<file path="src/rtl/conv_pkg.sv">
// Shared definitions for the convolutional-code puncturer: rate codes, FSM states,
// puncture periods and keep masks.
package conv_pkg;

  typedef enum logic [1:0] {
    RATE_1_2  = 2'd0,
    RATE_2_3  = 2'd1,
    RATE_3_4  = 2'd2,
    RATE_RSVD = 2'd3
  } rate_t;

  typedef enum logic {
    IDLE = 1'b0,
    RUN  = 1'b1
  } state_t;

  localparam logic [1:0] PERIOD_1_2 = 2'd1;
  localparam logic [1:0] PERIOD_2_3 = 2'd2;
  localparam logic [1:0] PERIOD_3_4 = 2'd3;

  // Keep masks are {keepA, keepB}
  localparam logic [1:0] MASK_NONE = 2'b00;
  localparam logic [1:0] MASK_B    = 2'b01;
  localparam logic [1:0] MASK_A    = 2'b10;
  localparam logic [1:0] MASK_AB   = 2'b11;

endpackage

</file>
<file path="src/rtl/punct_pattern.sv">
// Puncture pattern lookup: maps (rate, phase) to the {keepA, keepB} mask and the
// pattern period. The reserved rate code falls back to rate 1/2.
module punct_pattern
  import conv_pkg::*;
(
  input  rate_t      rate,
  input  logic [1:0] phase,
  output logic [1:0] mask,
  output logic [1:0] period
);

  always_comb begin
    mask   = MASK_AB;
    period = PERIOD_1_2;
    case (rate)
      RATE_2_3: begin
        period = PERIOD_2_3;
        mask   = (phase == 2'd1) ? MASK_A : MASK_AB;
      end
      RATE_3_4: begin
        period = PERIOD_3_4;
        case (phase)
          2'd1:    mask = MASK_A;
          2'd2:    mask = MASK_B;
          default: mask = MASK_AB;
        endcase
      end
      default: begin
        mask   = MASK_AB;
        period = PERIOD_1_2;
      end
    endcase
  end

endmodule

</file>
<file path="src/rtl/conv_puncturer.sv">
// Punctures rate-1/2 encoder pairs down to 1/2, 2/3 or 3/4 and serialises the
// surviving bits onto a single-bit valid/ready stream with a per-frame bit count.
//
//   state | meaning
//   IDLE  | waiting for iStart; pairs refused, bit count holds last frame's total
//   RUN   | accepting pairs and emitting kept bits until the oLast bit transfers
module conv_puncturer
  import conv_pkg::*;
#(
  parameter int CNT_W = 16
)
(
  input  logic             iClk,
  input  logic             iRst,
  input  logic             iStart,
  input  logic [1:0]       iRate,
  input  logic             iDataA,
  input  logic             iDataB,
  input  logic             iValid,
  input  logic             iLast,
  output logic             oInReady,
  output logic             oData,
  output logic             oValid,
  input  logic             iReady,
  output logic             oLast,
  output logic [CNT_W-1:0] oBitCount,
  output logic             oBusy
);

  state_t           state;
  rate_t            rate;
  logic [1:0]       phase;
  logic [1:0]       mask;
  logic [1:0]       pat_mask;
  logic [1:0]       period;
  logic             h_a;
  logic             h_b;
  logic             last_held;
  logic [CNT_W-1:0] bit_count;
  logic             out_xfer;
  logic             in_xfer;
  logic             one_left;

  punct_pattern u_pattern (
    .rate   (rate),
    .phase  (phase),
    .mask   (pat_mask),
    .period (period)
  );

  assign one_left  = (mask == MASK_A) || (mask == MASK_B);
  assign oValid    = (mask != MASK_NONE);
  assign oData     = mask[1] ? h_a : h_b;
  assign out_xfer  = oValid && iReady;
  // Refill in the same cycle the final held bit leaves, so pairs stream without bubbles
  assign oInReady  = (state == RUN) && !last_held &&
                     ((mask == MASK_NONE) || (out_xfer && one_left));
  assign in_xfer   = iValid && oInReady;
  assign oLast     = oValid && last_held && one_left;
  assign oBitCount = bit_count;
  assign oBusy     = (state == RUN);

  always_ff @(posedge iClk or posedge iRst) begin
    if (iRst) begin
      state     <= IDLE;
      rate      <= RATE_1_2;
      phase     <= 2'd0;
      mask      <= MASK_NONE;
      h_a       <= 1'b0;
      h_b       <= 1'b0;
      last_held <= 1'b0;
      bit_count <= '0;
    end else begin
      case (state)
        IDLE: begin
          if (iStart) begin
            state     <= RUN;
            rate      <= rate_t'(iRate);
            phase     <= 2'd0;
            mask      <= MASK_NONE;
            last_held <= 1'b0;
            bit_count <= '0;
          end
        end
        RUN: begin
          if (out_xfer) begin
            if (bit_count != '1) bit_count <= bit_count + CNT_W'(1);
            mask <= mask[1] ? (mask & MASK_B) : MASK_NONE;
            if (oLast) state <= IDLE;
          end
          // A new pair only lands when the hold register is (becoming) empty
          if (in_xfer) begin
            h_a   <= iDataA;
            h_b   <= iDataB;
            mask  <= pat_mask;
            phase <= (phase == period - 2'd1) ? 2'd0 : phase + 2'd1;
            if (iLast) last_held <= 1'b1;
          end
        end
      endcase
    end
  end

endmodule

</file>
<file path="config.mk">
export PLATFORM = ihp-sg13g2
export DESIGN_NAME = conv_puncturer
export DESIGN_NICKNAME = d
export VERILOG_FILES = /design/src/rtl/conv_pkg.sv /design/src/rtl/punct_pattern.sv /design/src/rtl/conv_puncturer.sv
export SDC_FILE = /design/constraint.sdc
export NUM_CORES = 1
export LEC_CHECK = 0
export BUFFER_PORTS_ARGS = -buffer_cell sg13g2_buf_2
export CAP_MARGIN = 40
export CORE_MARGIN = 20
export CORE_UTILIZATION = 55
export DETAILED_ROUTE_END_ITERATION = 8
export HOLD_SLACK_MARGIN = 0.15
export PLACE_DENSITY = 0.81
export RECOVER_POWER = 100
export SLEW_MARGIN = 30
export SYNTH_ARGS = -nofsm -noshare
export SYNTH_HDL_FRONTEND = slang
export SYNTH_HIERARCHICAL = 1
export SYNTH_SLANG_ARGS = --single-unit
</file>
<file path="constraint.sdc">
create_clock -name iClk -period 1.55 [get_ports iClk]
set_input_delay 0.31 -clock iClk [delete_from_list [all_inputs] [get_ports iClk]]
set_output_delay 0.31 -clock iClk [all_outputs]
set_load 0.03 [all_outputs]
</file>
---- Word-level counts from Yosys, hierarchy flattened ----
Index checks and enable logic that the tools add are counted.
W data, S select, Z words.
operators by class
  reductions and logical operators ........ 19
  mux-type cells .......................... 25
  add/subtract/negate cells ............... 3
  bitwise gates (word level) .............. 1
  equality and inequality tests ........... 15
operator list
  kind                     count
  $mux W16                 3
  $pmux W16 S2             1
  $pmux W2 S2              5
  $add A16 B1 Y16 const B  1
  $ne A16 B16 Y1 const B   1
  $mux W2                  5
  $mux W1                  9
  $reduce_and A3 Y1        3
  $reduce_and A2 Y1        4
  $logic_and A1 B1 Y1      7
  $eq A2 B1 Y1 const B     3
  $eq A2 B2 Y1 const B     3
  $ne A2 B1 Y1 const B     3
  $ne A2 B2 Y1 const B     2
  $pmux W1 S2              2
  $ne A3 B1 Y1 const B     1
  $ne A3 B2 Y1 const B     1
  $add A2 B1 Y2 const B    1
  $eq A2 B2 Y1             1
  $logic_not A2 Y1         1
  $logic_or A1 B1 Y1       2
  $reduce_bool A2 Y1       1
  $sub A2 B1 Y2 const B    1
  $logic_not A1 Y1         1
  $not A1 Y1               1
word-level totals
  register bits after elaboration ......... 26
  input bits .............................. 10

---- Depth between registers and ports, before layout ----
Gate-level depths: netlist (run 1).
  word-level depth ........................ 8
  mapped depth ............................ 7
  mapped depth without buffers ............ 5

---- Hierarchy ----
The synthesis (run 1) kept the hierarchy.
by module, submodules not included
  module          cells each  area an instance (um^2)  times used  sequential area each (um^2)
  conv_puncturer  157         2527.5                   1           1273.7
  punct_pattern   5           58.1                     1           0.0

---- Worst setup path after synthesis (run 1) ----
No wires, ideal clock.
  path type ............................... reg-to-reg
  start ................................... reg bit_count[0] (netlist: oBitCount[0])
  end ..................................... reg bit_count[8] (netlist: oBitCount[8])
  setup slack ............................. 0.347 ns
  arrival ................................. 1.082 ns
  cell stages (with the launch flop) ...... 6
  path buffers ............................ 0
  cells stage by stage .................... dfrbpq_1 -> nand4_1 -> nor4_2 -> o21ai_1 -> nor3_2 -> mux2_1
between the ends
  cells in the longest elaborated chain, start to end .. 4
  elaborated cells on any way between the ends .. 7
  classes of those cells .................. 1 x add/sub; 2 x eq/ne; 3 x mux; 1 x reduce/logical
RTL lines
  item                      RTL line              text
  start: declaration        conv_puncturer.sv:39  logic [CNT_W-1:0] bit_count;
  start signal: assignment  conv_puncturer.sv:87  if (bit_count != '1) bit_count <= bit_count + CNT_W'(1);
  $add A16 B1 Y16           conv_puncturer.sv:87
  $mux W16                  conv_puncturer.sv:87
  $mux W16                  conv_puncturer.sv:86  if (out_xfer) begin
  $pmux W16 S2              conv_puncturer.sv:74  case (state)
Parallel ways exist; a longest one is shown, timed or not. The select of a mux whose other input is x is not followed.
A chain may end at the register's enable or synchronous reset.

---- Worst setup path after layout (run 1) ----
Ends and elaborated chain as after synthesis.

==> results of run 1 <==
==> through the flow <==
step	utilization	power [mW]	cells	hold WS [ns]
2_1_floorplan	-	1.761	162	0.2792
3_3_place_gp	0.6570	1.932	197	0.2964
3_5_place_dp	0.6570	1.968	197	0.3026
4_1_cts	0.6698	2.167	204	0.2626
5_1_grt	0.6591	2.247	204	0.2518
6_report	0.6591	2.125	204	0.2728
==> layer usage <==
layer	vias to the layer above	share of wire	global-route usage
Metal4	0	0.027	0
Metal3	36	0.43	0.09229
Metal1	666	-	-
Metal5	-	0	0
Metal2	594	0.54	0.1675
==> cell families (layout without fill, tap and decap cells) <==
kind of cell	count (synthesis)	in the layout
buffers and inverters	20	62
AO/OA/AOI/OAI	33	33
multiplexers	8	8
XOR/XNOR	3	3
flip-flops	26	26
AND/OR/NAND/NOR	72	72
==> power by group through the flow <==
stage / clock, mW / sequential [mW] / combinational, mW
floorplan: 0 / 1.31 / 0.453
global placement: 0 / 1.27 / 0.659
detailed placement: 0 / 1.28 / 0.685
CTS: 0.214 / 1.26 / 0.688
global route: 0.239 / 1.28 / 0.729
finish: 0.207 / 1.26 / 0.654
==> worst max-delay path by stage <==
stage | start | to | slack, ns
CTS | oBitCount[0]$_DFFE_PP0P_ | oBitCount[8]$_DFFE_PP0P_ | 0.22
floorplan | oBitCount[0]$_DFFE_PP0P_ | oBitCount[8]$_DFFE_PP0P_ | 0.35
detailed placement | iReady | oBitCount[8]$_DFFE_PP0P_ | 0.20
global route | oBitCount[0]$_DFFE_PP0P_ | oBitCount[8]$_DFFE_PP0P_ | 0.06
finish | oBitCount[0]$_DFFE_PP0P_ | oBitCount[8]$_DFFE_PP0P_ | 0.13
global placement | iReady | oBitCount[8]$_DFFE_PP0P_ | 0.31
==> flip-flops by register name, indices dropped and copies added (netlist names) <==
name / cells
h_a: 1
last_held: 1
oBusy: 1
oBitCount: 16
phase: 2
mask: 2
rate: 2
h_b: 1
==> layout make-up <==
type | count | area, um2
clock buffers | 5 | 45.36
clock inverters | 2 | 10.89
fillers | 237 | 1493
inverters | 17 | 92.53
multi-input cells | 116 | 1172
flip-flops and latches | 26 | 1274
repair buffers | 38 | 292.1
==> layout by cell type (no fill, tap or decap) <==
| cell type | instances |
|---|---|
| a21o_1 | 1 |
| nand2_2 | 1 |
| dfrbpq_1 | 26 |
| nand3_1 | 11 |
| buf_2 | 14 |
| and3_1 | 1 |
| and4_1 | 2 |
| a221oi_1 | 3 |
| nor2_1 | 14 |
| nand2b_1 | 4 |
| nand2_1 | 8 |
| nand3b_1 | 2 |
| nor2b_1 | 4 |
| xor2_1 | 2 |
| or2_1 | 2 |
| buf_1 | 29 |
| or2_2 | 1 |
| a21oi_1 | 12 |
| nand4_1 | 4 |
| o21ai_1 | 17 |
| xnor2_1 | 1 |
| nor2_2 | 1 |
| nor4_1 | 2 |
| inv_1 | 19 |
| mux2_1 | 8 |
| nor4_2 | 1 |
| and2_1 | 5 |
| nor3_1 | 9 |
==> impl_metrics.ini, run 1 <==
[drt]
wl_per_cell_um = 24.93
viasPerCell = 6.353
drt_first_pass_iters = 4
totalWireLength_mm = 5.086
drc = 0
metal4_length_um = 136
wl_metal2_mm = 2.759
drtIter0Drc = 77
ant_nets = 0
vias = 1296
metal3WireLength_mm = 2.190

[pwr]
seq_power_share = 0.595
powerDensity_mw_per_mm2 = 736.2
netSwitchingPower_uw = 648.0
swShare = 0.3049
vdd_drop_max_v = 0.004727
p_int_mw = 1.477
power_frac_clock = 0.097
total_leakage_power_nw = 103.4
comb_power_share = 0.308

[yosys]
synth_compound_area_frac = 0.1235
ys_seq_area_frac = 0.4926
ys_ff_latch = 26
synth_commonest_cells = dfrbpq_1 (26), o21ai_1 (17), inv_1 (16), nor2_1 (14), a21oi_1 (12)
synth_top_area_share = 0.4926
synth_ff_type = dfrbpq_1
synth_xor_area_frac = 0.01684
synth-simple-area-share = 0.2596
synthMuxAreaShare = 0.05614
yosysWarningCount = 4
syn_area_mm2 = 0.002586
syn_nets = 172
yosysMostFrequentCell = dfrbpq_1
synth_comb_area_leader = simple AND/OR/NAND/NOR gates
synthCells = 162
yosys.area.top_type = dfrbpq_1
synth.distinct_cells = 30
synth_area_leaders = dfrbpq_1 (49%), o21ai_1 (6.0%), mux2_1 (5.6%), a21oi_1 (4.2%), nor2_1 (3.9%)
avgSynthCellArea_um2 = 15.96

[setup_path]
crit_fanout = 7
startpoint_type = flop
worstPathRequired_ns = 1.66
cp-end-kind = flop
crit_type = flop to flop
crit_buf_inv = 0
slowest_stage = dfrbpq_1
r2r_cells = 5
cp_top_family = simple AND/OR/NAND/NOR gates
crit_arrival_ns = 1.53
crit_chain = nand4_1 -> nor4_2 -> o21ai_1 -> nor3_1 -> mux2_1
crit_path_max_incr_delay_ns = 0.27
path_depth = 5
reg2reg_slack_ns = 0.13
r2r_end = oBitCount[8]$_DFFE_PP0P_
r2r_start = oBitCount[0]$_DFFE_PP0P_

[layout]
drive_gt1_frac = 0.08824
area_delta_synth_final_pct = 11.65
fin_area_mm2 = 0.002887
final_nets = 214
antennaDiodeCount = 0

[floorplanning]
start_util = 0.5903
dieArea_mm2 = 0.01179
taps = 0
die_width_um = 108.6
die_h_um = 108.6
ios = 31
placementRows = 17
fp.coreArea_mm2 = 0.004380

[sta]
worst_slew_pin_slew_ns = 0.3722
skew_ns = 0.006410
maxSlewViolCount = 0
slew_headroom = 0.8515
fmax_mhz = 702.3
final_hold_viol_count = 0
final-setup-viol-count = 0
worst_slack_ns = 0.1260
fin_tns_setup_ns = 0
fin_crit_ns = 1.424
fin_crit_sh = 0.9187
drv_fanout = 0
rsz0062_at_grt = false

[clock_tree]
cts_made_buffers = 5
htree_levels = 2
cts_setup_buffers = 0
cts_tree = done
clkLatencyLatePin_ns = 0.21
cts_root_buf = buf_2
ctsLongestPathBuffers = 2
cts_resized = 0
clk_pin_slew_worst_paths_ns = 0.08
cts-hold-fix-buffers = 0
clock-sinks = 26

[placement]
place_hpwl_mm = 4.058
pre_cts_ws_ns = 0.1962
io_buffers = 30
place_area_mm2 = 0.002878
gp_congestion = 0.5079

[worst_hold_path]
min_delay_path_depth = 2
min-delay-start = iStart
min_path_type = primary input to flop
holdPathEnd = oBitCount[1]$_DFFE_PP0P_

[global_routing]
grt_pass1_vias = 1296
grt_usage = 0.06242
grt_overflow = 0
antenna_found_initial = 0
grt_pass1_wl_mm = 8.265
grt_max_degree = 9

[outcome]
outcome = completed

[flow_run]
drv_cap = 0
Note: power is estimated with default switching activity, not from simulation.
==> run 2: changes to the inputs <==
CORE_UTILIZATION = 50   (was 55)
PLACE_DENSITY = 0.74   (was 0.81)
SLEW_MARGIN = default   (was 30)
clock period = 1.7 ns   (was 1.55 ns; I/O delays follow)
==> impl_metrics.ini, run 2 (synthesis gave the netlist of run 1 again) <==
[outcome]
outcome = completed

[sta]
drv_fanout = 0
worst_slack_ns = 0.3020
final-setup-viol-count = 0
slew_headroom = 0.8521
final_hold_viol_count = 0
skew_ns = 0.005529
maxSlewViolCount = 0
worst_slew_pin_slew_ns = 0.3709
fmax_mhz = 715.3
rsz0062_at_grt = false
fin_crit_ns = 1.398
fin_tns_setup_ns = 0
fin_crit_sh = 0.8223

[layout]
layout_commonest_cell = buf_1
area_delta_synth_final_pct = 12.28
drive_gt1_frac = 0.08867
fin_cells = 203
largest_reg_flops = 16
layout_common_cells = buf_1 (28), dfrbpq_1 (26), inv_1 (19), o21ai_1 (17), nor2_1 (14)
fin_area_mm2 = 0.002903
nFillCells = 282
final_nets = 213
antennaDiodeCount = 0

[global_routing]
grt_usage = 0.05649
grt_pass1_vias = 1285
grt_pass1_wl_mm = 7.855
grt_max_degree = 9
grt_overflow = 0
antenna_found_initial = 0

[clock_tree]
clock-sinks = 26
cts_made_buffers = 5
cts_tree = done
cts_resized = 0
cts_root_buf = buf_4
cts_setup_buffers = 0
htree_levels = 2
clk_pin_slew_worst_paths_ns = 0.05
clkLatencyLatePin_ns = 0.20
cts-hold-fix-buffers = 0
ctsLongestPathBuffers = 2

[placement]
dp.cells = 196
place_hpwl_mm = 3.798
pre_cts_ws_ns = 0.3572
place_area_mm2 = 0.002870
gp_congestion = 0.5265
io_buffers = 30

[setup_path]
startpoint_type = flop
cp_top_family = simple AND/OR/NAND/NOR gates
crit_fanout = 8
crit_path_max_incr_delay_ns = 0.30
crit_type = flop to flop
worstPathRequired_ns = 1.78
crit_chain = inv_1 -> nor4_1 -> o21ai_1 -> nor3_2 -> mux2_1
cp-end-kind = flop
slowest_stage = nor4_1
crit_arrival_ns = 1.48
crit_buf_inv = 1

[drt]
drt_first_pass_iters = 4
ant_nets = 0
viasPerCell = 6.187
drc = 0
vias = 1256
drtIter0Drc = 63
totalWireLength_mm = 4.819
wl_per_cell_um = 23.74

[flow_run]
drv_cap = 0

[floorplanning]
placementRows = 18
dieArea_mm2 = 0.01252
taps = 0
fp.coreArea_mm2 = 0.004866
ios = 31
die_width_um = 111.9
die_h_um = 111.9
start_util = 0.5313

[worst_hold_path]
min_path_type = primary input to flop

[pwr]
powerDensity_mw_per_mm2 = 685.6
comb_power_share = 0.298
swShare = 0.2955
finalPower_mw = 1.990
vdd_drop_max_v = 0.005447
total_leakage_power_nw = 132.2
netSwitchingPower_uw = 588.1
seq_power_share = 0.581
power_frac_clock = 0.121
p_int_mw = 1.402
[run 2: final timing paths]
path                                           from  depth (start not counted)  slack, ns                       end
min in group asynchronous                      iRst                          2       0.45  oBitCount[1]$_DFFE_PP0P_
hold / removal                                iLast                          3       0.32     last_held$_DFFE_PP0P_
setup / recovery                    oBusy$_DFF_PP0_                          5       0.30  oBitCount[8]$_DFFE_PP0P_
hold reg to reg            oBitCount[5]$_DFFE_PP0P_                          2       0.32  oBitCount[5]$_DFFE_PP0P_
max in group asynchronous                      iRst                          3       0.95  oBitCount[8]$_DFFE_PP0P_
setup reg to reg                    oBusy$_DFF_PP0_                          5       0.30  oBitCount[8]$_DFFE_PP0P_
[run 2: power groups by stage]
stage | registers, mW | clock network, mW | logic, mW
finish | 1.16 | 0.240 | 0.594
global placement | 1.16 | 0 | 0.608
global route | 1.17 | 0.270 | 0.659
floorplan | 1.19 | 0 | 0.413
detailed placement | 1.17 | 0 | 0.622
CTS | 1.16 | 0.249 | 0.628
[run 2: cell type report]
type	instances	area, um2	area share
clock inverter	2	10.89	0.003750
timing repair buffer	37	284.9	0.09813
inverter	17	92.53	0.03188
sequential	26	1274	0.4388
clock buffer	5	72.58	0.02500
multi-input combinational	116	1168	0.4025
[run 2: tightest hold or removal path: cells and delay by family]
kind                   cells  cell delay, ns
buffers and inverters      2            0.09
AO/OA/AOI/OAI              1            0.06
[run 2: per-stage QoR]
step	utilization	hold slack (ns)
final	0.5966	0.3160
after global routing	0.5966	0.3062
after CTS	0.6070	0.3110
after detailed placement	0.5899	0.3018
after global placement	0.5899	0.2966
after floorplan	-	0.2792
[run 2: per-layer routing]
layer,routed length [um],track usage
Metal5,0,0
Metal3,2183,0.08720
Metal4,111,0
Metal2,2525,0.1468
==> run 3: changes to the inputs <==
PLACE_DENSITY = 0.77   (was 0.74)
clock period = 1.27 ns   (was 1.7 ns; I/O delays follow)
==> impl_metrics.ini, run 3 (synthesis gave the netlist of run 1 again) <==
[global_routing]
grt_max_degree = 9
grt_pass1_wl_mm = 7.948
grt_overflow = 0
grt_usage = 0.05766
antenna_found_initial = 0
grt_pass1_vias = 1240

[drt]
ant_nets = 0
drt_first_pass_iters = 5
vias = 1281
drc = 0
totalWireLength_mm = 4.955
viasPerCell = 6.100
wl_per_cell_um = 23.60
drtIter0Drc = 107

[flow_run]
drv_cap = 0

[sta]
fmax_mhz = 839.1
fin_tns_setup_ns = 0
fin_crit_sh = 0.9384
fin_crit_ns = 1.192
final_hold_viol_count = 0
slew_headroom = 0.8606
final-setup-viol-count = 0
drv_fanout = 0
worst_slew_pin_slew_ns = 0.3496
maxSlewViolCount = 0
worst_slack_ns = 0.07822
skew_ns = 0.004976

[floorplanning]
ios = 31
start_util = 0.5313
die_h_um = 111.9
die_width_um = 111.9
fp.coreArea_mm2 = 0.004866
dieArea_mm2 = 0.01252
taps = 0
placementRows = 18

[pwr]
swShare = 0.2969
power_frac_clock = 0.121
comb_power_share = 0.311
vdd_drop_max_v = 0.006830
powerDensity_mw_per_mm2 = 903.9
netSwitchingPower_uw = 803.0
p_int_mw = 1.901
seq_power_share = 0.569
total_leakage_power_nw = 126.1

[clock_tree]
cts_made_buffers = 5
clk_pin_slew_worst_paths_ns = 0.05
ctsLongestPathBuffers = 2
cts_tree = done
clock-sinks = 26
htree_levels = 2
cts_root_buf = buf_4
clkLatencyLatePin_ns = 0.19

[placement]
io_buffers = 30
gp_congestion = 0.5028
place_hpwl_mm = 3.912
pre_cts_ws_ns = 0.05242

[worst_hold_path]
min-delay-start = iStart
holdPathEnd = oBitCount[1]$_DFFE_PP0P_
min_delay_path_depth = 2
min_path_type = primary input to flop

[layout]
layout_commonest_cell = buf_1
layout_common_cells = buf_1 (33), dfrbpq_1 (24), inv_1 (18), o21ai_1 (17), nor2_1 (13)
antennaDiodeCount = 0
drive_gt1_frac = 0.1286
largest_reg_flops = 16
fin_util = 0.6148
final_nets = 220
area_delta_synth_final_pct = 15.72

[setup_path]
r2r_cells = 6
r2r_end = oBitCount[8]$_DFFE_PP0P_
crit_fanout = 4
r2r_start = oBitCount[1]$_DFFE_PP0P_
cp-end-kind = flop
startpoint_type = flop
crit_chain = nand4_1 -> nor4_2 -> o21ai_1 -> buf_1 -> nor3_2 -> mux2_1
slowest_stage = dfrbpq_1
crit_path_max_incr_delay_ns = 0.22
crit_arrival_ns = 1.27
reg2reg_slack_ns = 0.08
crit_type = flop to flop
worstPathRequired_ns = 1.35

[outcome]
outcome = completed
run 3: changes by cell type in the layout (fill, tap and decap cells not counted), sizes merged:
cell,previous run,this run
buf,42,49
run 3: cell type report:
cell class | instances | area, um2
multi-input combinational | 116 | 1198
fill | 280 | 1874
clock buffer | 5 | 72.58
timing repair buffer | 44 | 339.3
sequential | 26 | 1277
inverter | 17 | 94.35
clock inverter | 2 | 10.89
run 3: per-stage QoR:
| stage | cell area [um2] | total power [mW] | hold WS (ns) | instances |
|---|---|---|---|---|
| 4_1_cts | 2979 | 2.737 | 0.2409 | 206 |
| 6_report | 2992 | 2.704 | 0.2464 | 210 |
| 3_5_place_dp | 2896 | 2.412 | 0.3041 | 199 |
| 2_1_floorplan | 2586 | 2.150 | 0.2792 | 162 |
| 3_3_place_gp | 2896 | 2.378 | 0.2923 | 199 |
| 5_1_grt | 2992 | 2.849 | 0.2387 | 210 |
run 3: how the worst max path moves through the flow:
| stage | slack, ns | to | from | cells past startpoint |
|---|---|---|---|---|
| 2_1_floorplan | 0.07 | oBitCount[8]$_DFFE_PP0P_ | oBitCount[0]$_DFFE_PP0P_ | 5 |
| 3_3_place_gp | 0.12 | oBitCount[13]$_DFFE_PP0P_ | oBitCount[6]$_DFFE_PP0P_ | 5 |
| 3_5_place_dp | 0.05 | oBitCount[7]$_DFFE_PP0P_ | iReady | 7 |
| 4_1_cts | 0.06 | oBitCount[7]$_DFFE_PP0P_ | mask[1]$_DFFE_PP0P_ | 6 |
| 5_1_grt | -0.006 | oBitCount[8]$_DFFE_PP0P_ | oBitCount[1]$_DFFE_PP0P_ | 6 |
| 6_report | 0.08 | oBitCount[8]$_DFFE_PP0P_ | oBitCount[1]$_DFFE_PP0P_ | 6 |
run 3: layer usage:
layer   track usage  wire, um
Metal5            0         0
Metal3      0.08749      2191
Metal2       0.1519      2663
Metal4            0       100
run 3: power by group through the flow:
stage	logic [mW]	registers, mW	clock network, mW
6_report	0.840	1.54	0.326
5_1_grt	0.928	1.56	0.361
4_1_cts	0.867	1.54	0.334
3_5_place_dp	0.861	1.55	0
3_3_place_gp	0.836	1.54	0
2_1_floorplan	0.552	1.60	0
run 3: what timing repair did:
| action | in CTS | in global routing |
|---|---|---|
| setup endpoints to repair | 0 | 8 |
| gates resized for setup | 0 | 5 |
| hold buffers | 0 | 0 |
| setup buffers | 0 | 4 |
run 3: critical path, delay by kind of cell (launching register included):
family / cells / cell delay, ns
buffers and inverters: 1 / 0.10
AO/OA/AOI/OAI: 1 / 0.09
AND/OR/NAND/NOR: 3 / 0.49
multiplexers: 1 / 0.18
flip-flops: 1 / 0.22
